### src/rtl/clk_div_pkg.sv
`default_nettype none
// ============================================================================
//  Module   : clk_div_pkg
//  Brief    : Shared types and constants for the clk_div_sched scheduler.
//  Revision : 1.0
// ============================================================================
package clk_div_pkg;

    typedef enum logic [1:0] {
        IDLE     = 2'd0,
        RUN      = 2'd1,
        STOPPING = 2'd2
    } state_t;

    localparam int CNT_W       = 8;
    localparam int DIV_MIN     = 2;
    localparam int DIV_DEFAULT = 6;

endpackage
`default_nettype wire

### src/rtl/clk_div_core.sv
`default_nettype none
// ============================================================================
//  Module   : clk_div_core
//  Brief    : Period counter with registered divided clock and tick strobe.
//  Revision : 1.0
// ============================================================================
module clk_div_core #(
    parameter int CNT_W = 8
) (
    input  logic             clk,
    input  logic             clr,
    input  logic             run,
    input  logic [CNT_W-1:0] div_active,
    output logic             clk_div,
    output logic             tick,
    output logic             wrap
);

    logic [CNT_W-1:0] r_cnt;
    logic [CNT_W-1:0] w_cnt_next;
    logic [CNT_W:0]   w_half;
    logic             w_clk_div_next;
    logic             w_tick_next;

    // Outputs are registered from the next count so they line up with the
    // cycle the count describes; a wrap or a start always lands on phase 0,
    // where both outputs are low for any legal ratio.
    always_comb begin
        w_half         = ({1'b0, div_active} + (CNT_W+1)'(1)) >> 1;
        wrap           = run && (r_cnt == div_active - CNT_W'(1));
        w_cnt_next     = '0;
        if (run && !wrap) begin
            w_cnt_next = r_cnt + CNT_W'(1);
        end
        w_clk_div_next = run && ({1'b0, w_cnt_next} >= w_half);
        w_tick_next    = run && (w_cnt_next == div_active - CNT_W'(1));
    end

    always_ff @(posedge clk) begin
        if (clr) begin
            r_cnt   <= '0;
            clk_div <= 1'b0;
            tick    <= 1'b0;
        end else begin
            r_cnt   <= w_cnt_next;
            clk_div <= w_clk_div_next;
            tick    <= w_tick_next;
        end
    end

endmodule
`default_nettype wire

### src/rtl/clk_div_sched.sv
`default_nettype none
// ============================================================================
//  Module   : clk_div_sched
//  Brief    : Clock-enable scheduler: run/stop FSM and glitch-free ratio
//             change handshake around clk_div_core.
//  Revision : 1.0
// ============================================================================
module clk_div_sched #(
    parameter int CNT_W       = clk_div_pkg::CNT_W,
    parameter int DIV_DEFAULT = clk_div_pkg::DIV_DEFAULT
) (
    input  logic             clk,
    input  logic             reset,
    input  logic             en,
    input  logic             div_req,
    input  logic [CNT_W-1:0] div_val,
    output logic             div_ack,
    output logic             cfg_err,
    output logic             clk_div,
    output logic             tick,
    output logic             busy
);

    import clk_div_pkg::*;

    localparam logic [CNT_W-1:0] c_div_min   = CNT_W'(DIV_MIN);
    localparam logic [CNT_W-1:0] c_div_reset = CNT_W'(DIV_DEFAULT);

    state_t           r_state;
    state_t           w_state_next;
    logic [CNT_W-1:0] r_div_active;
    logic [CNT_W-1:0] r_pend;
    logic             r_pend_vld;
    logic             r_ack;
    logic             r_err;
    logic             w_run;
    logic             w_wrap;
    logic             w_take;
    logic             w_bad;
    logic             w_apply_now;

    assign w_run       = (r_state != IDLE);
    // The cycle showing ack/err is the requester's chance to drop div_req.
    assign w_take      = div_req && !r_ack && !r_err && !r_pend_vld;
    assign w_bad       = (div_val < c_div_min);
    assign w_apply_now = (r_state == IDLE) || w_wrap;

    always_comb begin
        w_state_next = r_state;
        case (r_state)
            IDLE:     if (en) w_state_next = RUN;
            RUN:      if (!en) w_state_next = STOPPING;
            STOPPING: begin
                if (en)          w_state_next = RUN;
                else if (w_wrap) w_state_next = IDLE;
            end
            default:  w_state_next = IDLE;
        endcase
    end

    always_ff @(posedge clk) begin
        if (!reset) begin
            r_state      <= IDLE;
            r_div_active <= c_div_reset;
            r_pend       <= '0;
            r_pend_vld   <= 1'b0;
            r_ack        <= 1'b0;
            r_err        <= 1'b0;
        end else begin
            r_state <= w_state_next;
            r_ack   <= 1'b0;
            r_err   <= 1'b0;
            if (w_take && w_bad) begin
                r_err <= 1'b1;
            end else if (w_take && w_apply_now) begin
                r_div_active <= div_val;
                r_ack        <= 1'b1;
            end else if (w_take) begin
                r_pend     <= div_val;
                r_pend_vld <= 1'b1;
            end else if (r_pend_vld && w_wrap) begin
                r_div_active <= r_pend;
                r_pend_vld   <= 1'b0;
                r_ack        <= 1'b1;
            end
        end
    end

    clk_div_core #(
        .CNT_W (CNT_W)
    ) u_core (
        .clk        (clk),
        .clr        (!reset),
        .run        (w_run),
        .div_active (r_div_active),
        .clk_div    (clk_div),
        .tick       (tick),
        .wrap       (w_wrap)
    );

    assign div_ack = r_ack;
    assign cfg_err = r_err;
    assign busy    = w_run;

endmodule
`default_nettype wire

### config.mk
export PLATFORM = asap7
export DESIGN_NAME = clk_div_sched
export DESIGN_NICKNAME = d
export VERILOG_FILES = /design/src/rtl/clk_div_pkg.sv /design/src/rtl/clk_div_core.sv /design/src/rtl/clk_div_sched.sv
export SDC_FILE = /design/constraint.sdc
export NUM_CORES = 1
export LEC_CHECK = 0
export BUFFER_PORTS_ARGS = -buffer_cell BUFx2_ASAP7_75t_R
export CAP_MARGIN = 20
export CORE_ASPECT_RATIO = 0.6
export CORE_MARGIN = 1
export CORE_UTILIZATION = 31
export CORNER = BC
export CTS_BUF_LIST = BUFx8_ASAP7_75t_R
export DETAILED_ROUTE_END_ITERATION = 12
export PLACE_DENSITY = 0.51
export SETUP_SLACK_MARGIN = 15.0
export SLEW_MARGIN = 20
export SYNTH_ARGS = -nofsm -noshare
export SYNTH_HDL_FRONTEND = slang
export SYNTH_SLANG_ARGS = --single-unit
### constraint.sdc
# times in ps, capacitances in fF
create_clock -name clk -period 550 [get_ports clk]
set_input_delay 27.5 -clock clk [delete_from_list [all_inputs] [get_ports clk]]
set_output_delay 27.5 -clock clk [all_outputs]
set_load 3 [all_outputs]
==> results of run 1 <==
## path summary, 6_finish.rpt
check	startpoint	end	slack (ps)	cells past startpoint
min reg2reg	r_pend_vld	r_pend_vld	49	3
max reg2reg	r_div_active[3]	r_div_active[6]	194	8
min	en	r_state[1]	5	3
max	r_div_active[3]	r_div_active[6]	194	8
## layer usage
metal / GRT usage / share of wire / up-vias
M1: - / - / 963
M2: 0.1551 / 0.52 / 1355
M3: 0.08880 / 0.39 / 105
M4: 0.02262 / 0.068 / 11
M5: 0.01108 / 0.016 / 0
M6: 0 / 0 / 0
M7: 0 / 0 / -
## Yosys cell counts (2+ instances only)
cell type and n:
BUFx4f 2, INVx1 19, OR3x1 13, NAND2x1 27, OA211x2 26, AND4x1 3, OA31x2 2, AND2x2 17
BUFx3 4, AND3x1 17, XOR2x2 9, OA21x2 13, OAI21x1 5, OR5x1 6, XNOR2x2 22, BUFx2 9
AO21x1 6, OA222x2 2, OR2x2 3, OR4x1 5, NOR3x1 3, BUFx6f 6, AOI21x1 7, DFFHQNx1 31
NOR2x1 6
## state kept, by name, summed over array words and instances (netlist names)
name,flops
r_div_active,8
r_pend,8
u_core.r_cnt,8
r_state,2
cfg_err,1
div_ack,1
r_pend_vld,1
u_core.clk_div,1
u_core.tick,1
## metrics by stage
stage / power, mW / utilization / setup WS [ps] / cell area, sq um / std cells
floorplan: 0.1696 / - / 245.8 / 34.89 / 273
global placement: 0.1728 / 0.3225 / 192.8 / 35.69 / 328
detailed placement: 0.1726 / 0.3225 / 188.6 / 35.69 / 328
CTS: 0.2483 / 0.3321 / 195.4 / 36.76 / 336
global route: 0.2547 / 0.3321 / 183.1 / 36.76 / 336
finish: 0.2469 / 0.3321 / 193.8 / 36.76 / 336
## power breakdown
part	total, mW	internal, mW	switching (mW)	leakage [nW]
combinational	0.0661	0.0373	0.0288	18.7
clock	0.0768	0.0431	0.0336	0.875
sequential	0.104	0.0926	0.0114	5.01
## cell type report
type                    count  area share
multi-input cells         202      0.6232
inverters                  19     0.02261
flip-flops and latches     31      0.2459
clock buffers               5     0.02380
repair buffers             16     0.03173
well taps                  60     0.04760
clock inverters             3    0.005157
## cell families after synthesis
family                 Yosys count
AND/OR/NAND/NOR                105
AO/OA/AOI/OAI                   66
buffers and inverters           40
XOR/XNOR                        31
flip-flops                      31
## tightest hold or removal path: cells and delay by family
kind | cells | cell delay, ps
buffers and inverters | 2 | 15
AND/OR/NAND/NOR | 1 | 10
==> results.json, run 1 <==
{
  "die_h_microns": 10.22,
  "viasPerCell": 7.244,
  "crit_required_ps": 585,
  "tns_ps": 0,
  "cap_violations": 0,
  "layout_common_cells": "DFFHQNx1 (31), NAND2x1 (27), OA211x2 (26)",
  "yosysUniqueCellTypes": 35,
  "drt_iter0_drc": 76,
  "synthCells": 273,
  "slew_viol_final": 0,
  "grt_pass1_vias": 2127,
  "syn_area_per_cell_sq_um": 0.1278,
  "min_path_type": "in -> reg",
  "diodes": 0,
  "timing.fmax_mhz": 2807,
  "worst_path_max_delay_cell": "DFFHQNx1",
  "cp_cell_sequence": "AND5x2 -> OA211x2 -> AO221x1 -> OR5x1 -> OA21x2 -> OR3x1 -> AO21x1 -> OA211x2",
  "core_sq_um": 110.7,
  "dieArea_sq_um": 160.4,
  "dp_hpwl_microns": 527.2,
  "drc": 0,
  "critPathBufInv": 0,
  "max-clock-path-buffers": 2,
  "fp.dieW_microns": 15.70,
  "multi_input_area_sq_um": 22.91,
  "final_common_cell": "DFFHQNx1",
  "io_buffers": 16,
  "fillers": 509,
  "synth_fa_ha_area_frac": 0,
  "path_common_cell": "OA211x2",
  "crit_type": "reg -> reg",
  "wl_m2_microns": 366,
  "numCtsBuffers": 5,
  "synth-compound-area-share": 0.2240,
  "synth_top_area_cell": "DFFHQNx1",
  "final_nets": 287,
  "wl_m3_microns": 275,
  "start_util": 0.3153,
  "cts_tree": "done",
  "antenna_left": 0,
  "clk_pin_slew_ps": 11,
  "period_needed_ps": 356.2,
  "overflow": 0,
  "synth_xor_xnor_area_share": 0.1425,
  "ys_ff_latch": 31,
  "synth_comb_area_leader": "simple AND/OR/NAND/NOR gates",
  "clk_latency_ps": 37,
  "worstMarginPinSlew_ps": 109.1,
  "final_hold_viol_count": 0,
  "relSlewSlack": 0.6589,
  "synth_top_area_share": 0.2591,
  "synth_seq_area_share": 0.2591,
  "synthSimpleGateAreaFrac": 0.2900,
  "grt_pass1_wl_microns": 1128,
  "power_density_nw_per_um2": 6718,
  "synth_area_leaders": "DFFHQNx1 (26%), XNOR2x2 (10%), OA211x2 (8.7%)",
  "setup_viol": 0,
  "yosysWarningCount": 1,
  "max_stage_delay_ps": 62,
  "path_delay_family": "compound AO/OA/AOI/OAI gates",
  "cts_setup_buffers": 0,
  "wirelength_microns": 702,
  "syn-cell-area_sq_um": 34.89,
  "seq_area_sq_um": 9.040,
  "ir_drop_mv": 1.715,
  "synth_ff_type": "DFFHQNx1",
  "rsz0062_at_grt": "false",
  "grtUsageTotal": 0.05681,
  "end_kind": "flip-flop",
  "root_buffer": "BUFx8",
  "route.m4.wl_microns": 48,
  "outcome": "complete, no violations",
  "vias": 2434,
  "layout-drive-gt1-share": 0.4384,
  "synth_nets": 285,
  "arrival_ps": 391,
  "grt_max_degree": 29,
  "boundaryPins": 17,
  "gp_congestion": 0.5517,
  "synthArstFlopShare": 0,
  "startpoint_type": "flip-flop",
  "fin_skew_ps": 2.675,
  "wl_per_cell_microns": 2.089,
  "dr.pass1.iters": 3,
  "std_cell_rows": 30,
  "hold_slack_ps": 4.592,
  "fin_crit_sh": 0.6476,
  "path_max_fanout": 19,
  "cts_htree_levels": 2,
  "holdBufCountCts": 0,
  "numClockSinks": 31,
  "leakage_nw": 24.59,
  "area_delta_synth_final_pct": 5.349,
  "ctsResizeCount": 0
}
Note: power is estimated with default switching activity, not from simulation.
==> run 2: changes to the inputs <==
clock period = 351 ps   (was 550 ps; I/O delays follow)
==> run 2 against run 1 <==
  * Global-route usage is essentially flat
  * Register-to-register slack lost 150 ps
  * Clock-buffer cell count is the same
  * Sequential power grew 48%
  * First-iteration DRC count grew 5.3%
  * Combinational power grew 79%
  * Non-clock buffer count grew 11
  * Utilization grew 0.86 points
  * Sequential share of layout area shrank 0.62 points
  * Die area is the same
  * Clock power grew 59%
  * Fmax grew 14%
  * Critical path type unchanged
==> results.json, run 2 (synthesized netlist as in run 1, its figures left out) <==
{
  "rsz0062_at_grt": "false",
  "dp_hpwl_microns": 545.7,
  "vias": 2485,
  "overflow": 0,
  "area_delta_synth_final_pct": 8.065,
  "m2_usage": 0.1615,
  "final_hold_viol_count": 0,
  "grt_max_degree": 29,
  "diodes": 0,
  "grtUsageTotal": 0.05692,
  "gp_congestion": 0.5540,
  "hold_end": "r_pend[0]",
  "r2r_end": "r_div_active[6]",
  "worstHoldStart": "div_val[0]",
  "end_kind": "flip-flop",
  "antenna_left": 0,
  "wl_per_cell_microns": 2.058,
  "root_buffer": "BUFx8",
  "power_density_nw_per_um2": 10460,
  "crit_required_ps": 386,
  "arrival_ps": 347,
  "fin_crit_sh": 0.8893,
  "core_sq_um": 110.7,
  "timing.fmax_mhz": 3204,
  "outcome": "complete, no violations",
  "fin_skew_ps": 1.551,
  "numCtsBuffers": 5,
  "cap_violations": 0,
  "grt-busiest-layer": "M2",
  "layout_common_cells": "DFFHQNx1 (31), NAND2x1 (27), OA211x2 (26)",
  "ir_drop_mv": 2.757,
  "die_h_microns": 10.22,
  "multi_input_area_sq_um": 22.91,
  "power_mw": 0.3943,
  "boundaryPins": 17,
  "utilization": 0.3407,
  "grtUsagem3": 0.08421,
  "dr.pass1.iters": 3,
  "drt_iter0_drc": 80,
  "hold_depth": 2,
  "grt_pass1_wl_microns": 1118,
  "wirelength_microns": 714,
  "io_buffers": 16,
  "relSlewSlack": 0.7641,
  "tns_ps": 0,
  "crit_type": "reg -> reg",
  "startpoint_type": "flip-flop",
  "clk_latency_ps": 36,
  "max-clock-path-buffers": 2,
  "r2r-start": "r_div_active[2]",
  "r2r_slack_ps": 39,
  "reg_top3": "r_div_active: 8 flops, r_pend: 8 flops, u_core.r_cnt: 8 flops",
  "std_cell_rows": 30,
  "dieArea_sq_um": 160.4,
  "ctsResizeCount": 0,
  "path_max_fanout": 19,
  "min_path_type": "in -> reg",
  "viasPerCell": 7.161,
  "seq_area_sq_um": 9.040,
  "setup_viol": 0,
  "fillers": 540,
  "leakage_nw": 25.78,
  "m4_usage": 0.02188,
  "numClockSinks": 31,
  "final_common_cell": "DFFHQNx1",
  "cts_tree": "done",
  "fin_ws_ps": 38.84,
  "worstMarginPinSlew_ps": 75.49,
  "drc": 0,
  "worstSetupStartpoint": "r_div_active[2]",
  "slew_viol_final": 0,
  "cts_htree_levels": 2,
  "start_util": 0.3153,
  "fp.dieW_microns": 15.70,
  "period_needed_ps": 312.2,
  "final_nets": 298,
  "clk_pin_slew_ps": 12,
  "layout-drive-gt1-share": 0.4599,
  "cts_setup_buffers": 0,
  "holdBufCountCts": 1,
  "reg2regPathDepth": 9,
  "grt_pass1_vias": 2187,
  "dpl_worst_slack_ps": 36.62
}
[run 2: changes by cell type in the layout (fill, tap and decap cells not counted), sizes merged]
cell / before / now
BUF: 21 / 32
[run 2: area by class of cell]
type / instances / area share
clock inverters: 3 / 0.005027
repair buffers: 27 / 0.05607
well taps: 60 / 0.04640
flip-flops and latches: 31 / 0.2398
multi-input cells: 202 / 0.6075
inverters: 19 / 0.02204
clock buffers: 5 / 0.02320
[run 2: worst max-delay path, stage by stage, from the launching register on]
cell and delay [ps]:
DFFHQNx1 41, BUFx3 21, XOR2x2 23, OR5x1 32, AND3x1 13, OR5x1 35, OA21x2 39, OR3x1 52
AO21x1 23, OA211x2 25
[run 2: worst max-delay path by stage]
| stage | slack [ps] | cells after the start | to |
|---|---|---|---|
| 6_report | 39 | 9 | r_div_active[6] |
| 5_1_grt | 31 | 9 | r_div_active[6] |
| 4_1_cts | 42 | 9 | r_div_active[0] |
| 3_5_place_dp | 37 | 9 | r_div_active[0] |
| 3_3_place_gp | 38 | 8 | r_div_active[0] |
| 2_1_floorplan | 47 | 12 | u_core.tick |
[run 2: where the power goes]
group          internal [mW]  total, mW  switching (mW)  leakage, nW
registers              0.145      0.154         0.00901         5.01
clock network         0.0677      0.122          0.0543        0.875
logic                 0.0625      0.118          0.0557         19.9
total                  0.275      0.394           0.119         25.8
[run 2: per-layer routing]
| layer | part of all wire | routed length, microns |
|---|---|---|
| M7 | 0 | 0 |
| M6 | 0 | 0 |
| M5 | 0.014 | 10 |
| M4 | 0.090 | 64 |
| M3 | 0.38 | 269 |
| M2 | 0.52 | 370 |
[run 2: metrics by stage]
step	instance area, sq um	hold WS (ps)	std cells
2_1_floorplan	34.89	20.65	273
3_3_place_gp	36.57	33.18	338
3_5_place_dp	36.57	33.53	338
4_1_cts	37.70	1.622	347
5_1_grt	37.70	1.507	347
6_report	37.70	2.213	347
==> run 3: changes to the inputs <==
REMOVE_ABC_BUFFERS = 1   (was not set)
==> run 3 against run 2 <==
  * Wire length up 0.56%
  * Global-route usage up 0.13 points
  * Cell count unchanged
  * Fmax up 0.64%
  * Sequential power about the same
  * Die area unchanged
  * Worst setup slack better by 2.0 ps
  * Clock-buffer cell count unchanged
  * Combinational power about the same
  * Power about the same
  * Critical path type unchanged
==> results.json, run 3 (synthesized netlist as in run 1, its figures left out) <==
{
  "outcome": "complete, no violations",
  "leakage_nw": 25.75,
  "setup_viol": 0,
  "route.m4.wl_microns": 72,
  "std_cell_rows": 30,
  "path_delay_family": "simple AND/OR/NAND/NOR gates",
  "cts_setup_buffers": 0,
  "wl_m3_microns": 265,
  "area_delta_synth_final_pct": 8.232,
  "cts_tree": "done",
  "wl_per_cell_microns": 2.069,
  "ctsResizeCount": 0,
  "arrival_ps": 338,
  "grt_pass1_vias": 2216,
  "path_max_fanout": 9,
  "m2_usage": 0.1564,
  "cts_htree_levels": 2,
  "wl_m2_microns": 366,
  "gp_congestion": 0.5348,
  "relSlewSlack": 0.7671,
  "cp.depth": 11,
  "cap_violations": 0,
  "rsz0062_at_grt": "false",
  "io_buffers": 16,
  "grt-busiest-layer": "M2",
  "die_h_microns": 10.22,
  "fin_crit_sh": 0.8837,
  "final_common_cell": "DFFHQNx1",
  "root_buffer": "BUFx8",
  "r2r_slack_ps": 41,
  "worstHoldStart": "div_val[0]",
  "drc": 0,
  "boundaryPins": 17,
  "start_util": 0.3153,
  "crit_required_ps": 379,
  "viasPerCell": 7.320,
  "numClockSinks": 31,
  "drt_iter0_drc": 47,
  "grt_pass1_wl_microns": 1132,
  "fin_skew_ps": 2.201,
  "dp_hpwl_microns": 543.1,
  "reg2regPathDepth": 11,
  "critPathBufInv": 2,
  "dr.pass1.iters": 4,
  "end_kind": "flip-flop",
  "grtUsageTotal": 0.05820,
  "final_nets": 298,
  "max_stage_delay_ps": 41,
  "clk_latency_ps": 37,
  "grt_max_degree": 29,
  "final_hold_viol_count": 0,
  "diodes": 0,
  "clk_pin_slew_ps": 12,
  "period_needed_ps": 310.2,
  "tns_ps": 0,
  "vias": 2540,
  "startpoint_type": "flip-flop",
  "timing.fmax_mhz": 3224,
  "worst_path_max_delay_cell": "DFFHQNx1",
  "worstMarginPinSlew_ps": 74.54,
  "crit_type": "reg -> reg",
  "max-clock-path-buffers": 2,
  "dieArea_sq_um": 160.4,
  "grtUsagem3": 0.08661,
  "dpl.cell_count": 338,
  "antenna_left": 0,
  "cp_cell_sequence": "BUFx3 -> XOR2x2 -> OR5x1 -> AND3x1 -> OR5x1 -> BUFx3 -> OAI21x1 -> OA211x2 -> OA211x2 -> OR3x1 -> AND4x2",
  "worstSetupStartpoint": "r_div_active[2]",
  "overflow": 0,
  "slew_viol_final": 0,
  "r2r_end": "u_core.clk_div",
  "min_path_type": "in -> reg",
  "fp.dieW_microns": 15.70,
  "fin_cells": 347,
  "numCtsBuffers": 5,
  "power_density_nw_per_um2": 10440,
  "core_sq_um": 110.7,
  "setup.worst_path.end": "u_core.clk_div",
  "r2r-start": "r_div_active[2]",
  "layout-drive-gt1-share": 0.4599,
  "wirelength_microns": 718,
  "holdBufCountCts": 1,
  "m4_usage": 0.02753,
  "reg_top3": "r_div_active: 8 flops, r_pend: 8 flops, u_core.r_cnt: 8 flops",
  "layout_common_cells": "DFFHQNx1 (31), NAND2x1 (27), OA211x2 (26)",
  "ir_drop_mv": 2.522
}
-- run 3: changes by cell type in the layout (fill, tap and decap cells not counted) --
cell	delta
BUFx6f	+1
BUFx3	-1
-- run 3: cell type report --
type	instances	area, sq um
Fill cell	519	72.90
Multi-Input combinational cell	202	22.91
Sequential cell	31	9.040
Timing Repair Buffer	27	2.172
Tap cell	60	1.750
Clock buffer	5	0.8748
Inverter	19	0.8311
Clock inverter	3	0.1895
-- run 3: worst min path at each step --
stage | endpoint | slack, ps | cells past startpoint
after floorplan | u_core.r_cnt[1] | 17 | 1
after global placement | r_state[1] | 33 | 3
after CTS | r_pend[0] | 2 | 2
after detailed placement | r_state[1] | 33 | 3
final | r_pend[0] | 2 | 2
after global routing | r_pend[0] | 2 | 2
-- run 3: metrics by stage --
stage          utilization  hold slack (ps)  power, mW  worst slack (ps)  instance area [sq um]
3_5_place_dp        0.3310            33.50     0.2762             39.77                  36.63
6_report            0.3412            1.987     0.3944             40.83                  37.76
3_3_place_gp        0.3310            33.05     0.2766             40.34                  36.63
5_1_grt             0.3412            2.214     0.4062             34.36                  37.76
4_1_cts             0.3412            1.974     0.3966             42.86                  37.76
2_1_floorplan            -            17.01     0.2537             14.63                  32.78
-- run 3: report_power, final --
part | total, mW | internal (mW) | leakage [nW] | switching [mW]
clock network | 0.122 | 0.0676 | 0.875 | 0.0540
registers | 0.156 | 0.145 | 5.01 | 0.0105
logic | 0.117 | 0.0631 | 19.9 | 0.0541
-- run 3: metal layers --
metal	vias up	part of all wire
M1	985	-
M3	146	0.37
M5	0	0.019
M2	1392	0.51
M6	0	0
M4	17	0.10
M7	-	0
